**src/rtl/pulse_shaper.sv**
```systemverilog
// Per-channel trigger pulse generator: rising-edge detect, then delay / width / holdoff timing.
// Optional saturating missed-trigger counters are built when PULSE_SHAPER_STATS_EN is defined.
module pulse_shaper #(
    parameter int unsigned N  = 8,
    parameter int unsigned DW = 16,
    parameter int unsigned WW = 16,
    parameter int unsigned CW = 16
) (
    input  logic            clock,
    input  logic            reset,
    input  logic [N-1:0]    in,
    input  logic [N-1:0]    enable,
    input  logic [N*DW-1:0] delay_cfg,
    input  logic [N*WW-1:0] width_cfg,
    input  logic [DW-1:0]   holdoff_cfg,
    output logic [N-1:0]    out,
    output logic [N-1:0]    busy
`ifdef PULSE_SHAPER_STATS_EN
    ,
    output logic [N*CW-1:0] missed_cnt
`endif
);

    localparam int unsigned CTRW = (DW > WW) ? DW : WW;

    typedef enum logic [1:0] {StIdle, StDelay, StActive, StHold} state_e;

    logic [N-1:0] prev_q;
    logic [N-1:0] rise_q;

    // prev resets high so a level already asserted at reset release is not a trigger
    always_ff @(posedge clock) begin
        if (reset) begin
            prev_q <= '1;
            rise_q <= '0;
        end else begin
            prev_q <= in;
            rise_q <= in & ~prev_q;
        end
    end

    for (genvar i = 0; i < N; i++) begin : g_ch
        state_e          state_q, state_d;
        logic [CTRW-1:0] cnt_q, cnt_d;
        logic [WW-1:0]   wm1_q, wm1_d;
        logic [DW-1:0]   hold_q, hold_d;
        logic [DW-1:0]   dly;
        logic [WW-1:0]   wcfg;
        logic            out_q, busy_q;

        assign dly  = delay_cfg[i*DW +: DW];
        assign wcfg = width_cfg[i*WW +: WW];

        always_comb begin
            state_d = state_q;
            cnt_d   = cnt_q;
            wm1_d   = wm1_q;
            hold_d  = hold_q;
            if (!enable[i]) begin
                state_d = StIdle;
            end else begin
                unique case (state_q)
                    StIdle: begin
                        if (rise_q[i]) begin
                            // wm1 holds W'-1 where W' = max(width, 1)
                            wm1_d  = (wcfg == '0) ? '0 : wcfg - WW'(1);
                            hold_d = holdoff_cfg;
                            if (dly == '0) begin
                                state_d = StActive;
                                cnt_d   = CTRW'(wm1_d);
                            end else begin
                                state_d = StDelay;
                                cnt_d   = CTRW'(dly - DW'(1));
                            end
                        end
                    end
                    StDelay: begin
                        if (cnt_q == '0) begin
                            state_d = StActive;
                            cnt_d   = CTRW'(wm1_q);
                        end else begin
                            cnt_d = cnt_q - CTRW'(1);
                        end
                    end
                    StActive: begin
                        if (cnt_q == '0) begin
                            if (hold_q == '0) begin
                                state_d = StIdle;
                            end else begin
                                state_d = StHold;
                                cnt_d   = CTRW'(hold_q - DW'(1));
                            end
                        end else begin
                            cnt_d = cnt_q - CTRW'(1);
                        end
                    end
                    StHold: begin
                        if (cnt_q == '0) begin
                            state_d = StIdle;
                        end else begin
                            cnt_d = cnt_q - CTRW'(1);
                        end
                    end
                    default: state_d = StIdle;
                endcase
            end
        end

        always_ff @(posedge clock) begin
            if (reset) begin
                state_q <= StIdle;
                cnt_q   <= '0;
                wm1_q   <= '0;
                hold_q  <= '0;
                out_q   <= 1'b0;
                busy_q  <= 1'b0;
            end else begin
                state_q <= state_d;
                cnt_q   <= cnt_d;
                wm1_q   <= wm1_d;
                hold_q  <= hold_d;
                out_q   <= (state_d == StActive);
                busy_q  <= (state_d != StIdle);
            end
        end

        assign out[i]  = out_q;
        assign busy[i] = busy_q;

`ifdef PULSE_SHAPER_STATS_EN
        logic          missed;
        logic [CW-1:0] miss_q;

        // an edge coinciding with enable low is dropped, not counted
        assign missed = rise_q[i] & enable[i] & (state_q != StIdle);

        always_ff @(posedge clock) begin
            if (reset) begin
                miss_q <= '0;
            end else if (missed && (miss_q != {CW{1'b1}})) begin
                miss_q <= miss_q + CW'(1);
            end
        end

        assign missed_cnt[i*CW +: CW] = miss_q;
`endif
    end

endmodule

```
**config.mk**
```make
export PLATFORM = ihp-sg13g2
export DESIGN_NAME = pulse_shaper
export DESIGN_NICKNAME = d
export VERILOG_FILES = /design/src/rtl/pulse_shaper.sv
export SDC_FILE = /design/constraint.sdc
export NUM_CORES = 2
export LEC_CHECK = 0
export ABC_AREA = 1
export BUFFER_PORTS_ARGS = -buffer_cell sg13g2_buf_2
export CAP_MARGIN = 20
export CORE_MARGIN = 25
export CORE_UTILIZATION = 55
export CTS_CLUSTER_SIZE = 6
export DETAILED_ROUTE_END_ITERATION = 10
export GPL_ROUTABILITY_DRIVEN = 0
export GPL_TIMING_DRIVEN = 0
export PLACE_DENSITY = 0.79
export SYNTH_ARGS = -nofsm -noshare
export SYNTH_HDL_FRONTEND = slang
export SYNTH_SLANG_ARGS = --single-unit
```
**constraint.sdc**
```tcl
create_clock -name clock -period 2.47 [get_ports clock]
set_clock_uncertainty 0.15 [all_clocks]
set_input_delay 0.3705 -clock clock [delete_from_list [all_inputs] [get_ports clock]]
set_output_delay 0.3705 -clock clock [all_outputs]
set_load 0.01 [all_outputs]
```
==> impl_metrics.csv <==
group,metric,value,unit
synth,avgSynthCellArea,12.49,sq um
clocking,path_clk_slew,20,ps
setup_path,rr_endpoint,"g_ch[6].cnt_q[13]$_SDFFE_PP0P_",
floorplanning,die_y,370.9,um
detailed_routing,num_vias,34770,
run_status,failed_checks,"max-fanout violations, negative setup slack",
run,drv_cap,0,
power,total_power,20.87,mW
timing,hold_ws,74.11,ps
floorplanning,initial_utilization,55.73,%
setup_path,cpLargestDelayFamily,"simple AND/OR/NAND/NOR gates",
detailed_routing,dr.pass1.iters,5,
clocking,cts_tree,"done",
synth,synthCells,4535,
detailed_routing,antenna_left,0,
global_routing,grt_pass1_vias,32310,
cells_and_area,drive_gt1_share,16.09,%
synth,synth_cell_types,36,
timing,slew_headroom,79.38,%
setup_path,worst_path_most_repeated_cell,"nor3_2",
timing,rsz0062_at_grt,"yes",
clocking,cts_buffers,89,
synth,ys_seq_area_share,37.36,%
clocking,clock_path_buffers,3,
power,p_leak,2288,nW
cells_and_area,mostFrequentLayoutCells,"nand2_1, buf_1, a21oi_1",
setup_path,rr_startpoint,"g_ch[6].cnt_q[0]$_SDFFE_PP0P_",
cells_and_area,layout_commonest_cell,"nand2_1",
setup_path,r2r_setup_slack,-30,ps
floorplanning,die_x,370.9,um
cells_and_area,fillers,4988,
floorplanning,dieArea,137600,sq um
clocking,clk_latency,340,ps
setup_path,worstRegToRegCells,21,
setup_path,crit_fanout,8,
cells_and_area,nets,6183,
setup_path,end_kind,"flop",
timing,period_share,101.4,%
placement,dp.final_hpwl,116300,um
min_path,hold_path.startpoint,"in[1]",
setup_path,required,2540,ps
setup_path,crit_type,"flop to flop",
detailed_routing,post_drt_via_cell_ratio,5.894,
min_path,min_to,"rise_q[1]$_SDFF_PP0_",
setup_path,crit_buf_inv,8,
timing,worst_pin_slew,517.2,ps
setup_path,critPathLaunchType,"flop",
min_path,holdPathStages,3,
setup_path,cp_slowest_stage_delay,200,ps
setup_path,critPathArrivalTime,2570,ps
detailed_routing,post-route-drc-count,0,
run_status,status,"complete, but fails checks",
clocking,cts_root_buf,"buf_16",
setup_path,cp_slowest_cell,"dfrbpq_2",
power,power_density,288.0,nW/um^2
cells_and_area,fin_util,71.28,%
synth,synth_area,56650,sq um
detailed_routing,wl_per_cell,26.35,um
detailed_routing,drt_wl_total,155400,um
power,vdd.ir_drop.worst,8693,uV
floorplanning,ios,306,
setup_path,cp_cell_sequence,"nor3_2 -> nand3_1 -> buf_2 -> nor3_2 -> nand4_1 -> buf_4 -> nor3_2 -> buf_1 -> nand4_1 -> buf_2 -> buf_2 -> nor3_2 -> nor2_1 -> nand3_1 -> nand2_2 -> buf_8 -> nand2_2 -> buf_16 -> buf_16 -> nand2_2 -> nor2b_1",
min_path,hold_path_class,"input pin to flop",
global_routing,grt_antenna_before_repair,0,
global_routing,track_usage,13.95,%
synth,synth_flop_cell,"dfrbpq_1",
floorplanning,core,101700,sq um
timing,hold_viol_final,0,
timing,setup-violations-final,16,
global_routing,grt_first_pass_wirelength,223900,um
timing,drv_fanout,1,
synth,yosys_warnings,1,
detailed_routing,drt_iter0_markers,2769,
timing,setup_slack,-34.63,ps
timing,slew_violations,0,
synth,ys_seq_elements,432,
placement,port_buffers,282,
clocking,htreeDepth,4,
timing,period_needed,2505,ps
global_routing,grt_max_degree,17,
floorplanning,core.rowCount,84,
clocking,cts_num_sinks,432,
placement,pre_cts_ws,-732.2,ps
timing,max_freq,399.3,MHz
cells_and_area,insertedDiodeCount,0,
global_routing,grt.overflow.total,0,
cells_and_area,syn_to_final_growth,27.91,%
floorplanning,tap-cell-count,0,
==> how the worst max path moves through the flow <==
stage,depth (start not counted),slack [ps],start,endpoint
floorplan,19,100,delay_cfg[64],g_ch[4].cnt_q[10]$_SDFFE_PP0P_
global placement,21,-280,width_cfg[81],g_ch[5].cnt_q[5]$_SDFFE_PP0P_
detailed placement,22,-730,delay_cfg[64],g_ch[4].cnt_q[9]$_SDFFE_PP0P_
CTS,23,0.02,g_ch[0].hold_q[0]$_SDFFE_PP0P_,g_ch[0].cnt_q[13]$_SDFFE_PP0P_
global route,21,-170,g_ch[6].cnt_q[0]$_SDFFE_PP0P_,g_ch[6].cnt_q[15]$_SDFFE_PP0P_
finish,21,-30,g_ch[6].cnt_q[0]$_SDFFE_PP0P_,g_ch[6].cnt_q[13]$_SDFFE_PP0P_
==> cell usage after synthesis (66+ instances only) <==
library cell | n | area [sq um]
inv_1 | 534 | 2907
nor2_1 | 310 | 2250
nor2b_1 | 136 | 1234
dfrbpq_1 | 432 | 21160
o21ai_1 | 513 | 4654
xnor2_1 | 154 | 2235
nand2_1 | 792 | 5748
a21oi_1 | 538 | 4881
nor3_1 | 121 | 1098
buf_2 | 70 | 635.0
nand3_1 | 187 | 1696
buf_1 | 231 | 1677
buf_4 | 66 | 958.0
nand2b_1 | 87 | 789.3
==> cell families after synthesis <==
logic type             Yosys count  share of synthesized area, %
other                            1                       0.01281
buffers and inverters          934                         12.16
AO/OA/AOI/OAI                 1121                         18.26
flip-flops                     432                         37.36
AND/OR/NAND/NOR               1879                         27.91
XOR/XNOR                       168                         4.305
==> where the power goes <==
| part | internal, mW | switching, mW |
|---|---|---|
| logic | 1.20 | 1.68 |
| clock network | 5.69 | 2.52 |
| registers | 9.71 | 0.0682 |
==> layer usage <==
metal	track usage [%]	vias up	routed length, um
Metal1	-	17200	-
Metal2	34.00	15650	74070
Metal3	21.71	1872	65960
Metal4	1.256	44	14980
Metal5	0.1634	-	397
==> state kept, by name, summed over array words and instances, names as in the netlist <==
name	flops
g_ch.state_q	16
g_ch.out_q	8
prev_q	8
rise_q	8
g_ch.wm1_q	128
g_ch.cnt_q	128
g_ch.busy_q	8
g_ch.hold_q	128
==> worst register-to-register path, stage delays in order (launching register included) <==
cell and delay, ps:
dfrbpq_2 200, nor3_2 130, nand3_1 90, buf_2 100, nor3_2 90, nand4_1 140
buf_4 110, nor3_2 130, buf_1 120, nand4_1 140, buf_2 150, buf_2 100
nor3_2 100, nor2_1 60, nand3_1 70, nand2_2 80, buf_8 100, nand2_2 60
buf_16 80, buf_16 70, nand2_2 40, nor2b_1 70
==> repair_timing <==
action / in CTS / in global routing
resized for setup: 134 / 241
setup buffers: 241 / 224
setup endpoints to repair: 148 / 154
endpoints found under the hold margin: 2 / 1
pin swaps: 69 / 142
hold buffers: 2 / 1
gates cloned: 0 / 0
==> layout make-up <==
class                      count  area [sq um]  share of cell area [%]
buffer                       363          3749                   5.173
clock buffer                  97          4400                   6.072
inverter                     543          3014                   4.159
multi-input combinational   3168         29370                   40.53
sequential                   432         21190                   29.25
tie                          432          3135                   4.327
timing repair buffer         864          7601                   10.49
==> metrics by stage <==
stage / instance area, sq um / cells / TNS [ps]
floorplan: 59780 / 4966 / 0
global placement: 62340 / 5248 / -21880
detailed placement: 63650 / 5428 / -71800
CTS: 70320 / 5754 / 0
global route: 72460 / 5899 / -6432
finish: 72460 / 5899 / -304.4
(Power assumes the default switching activity.)
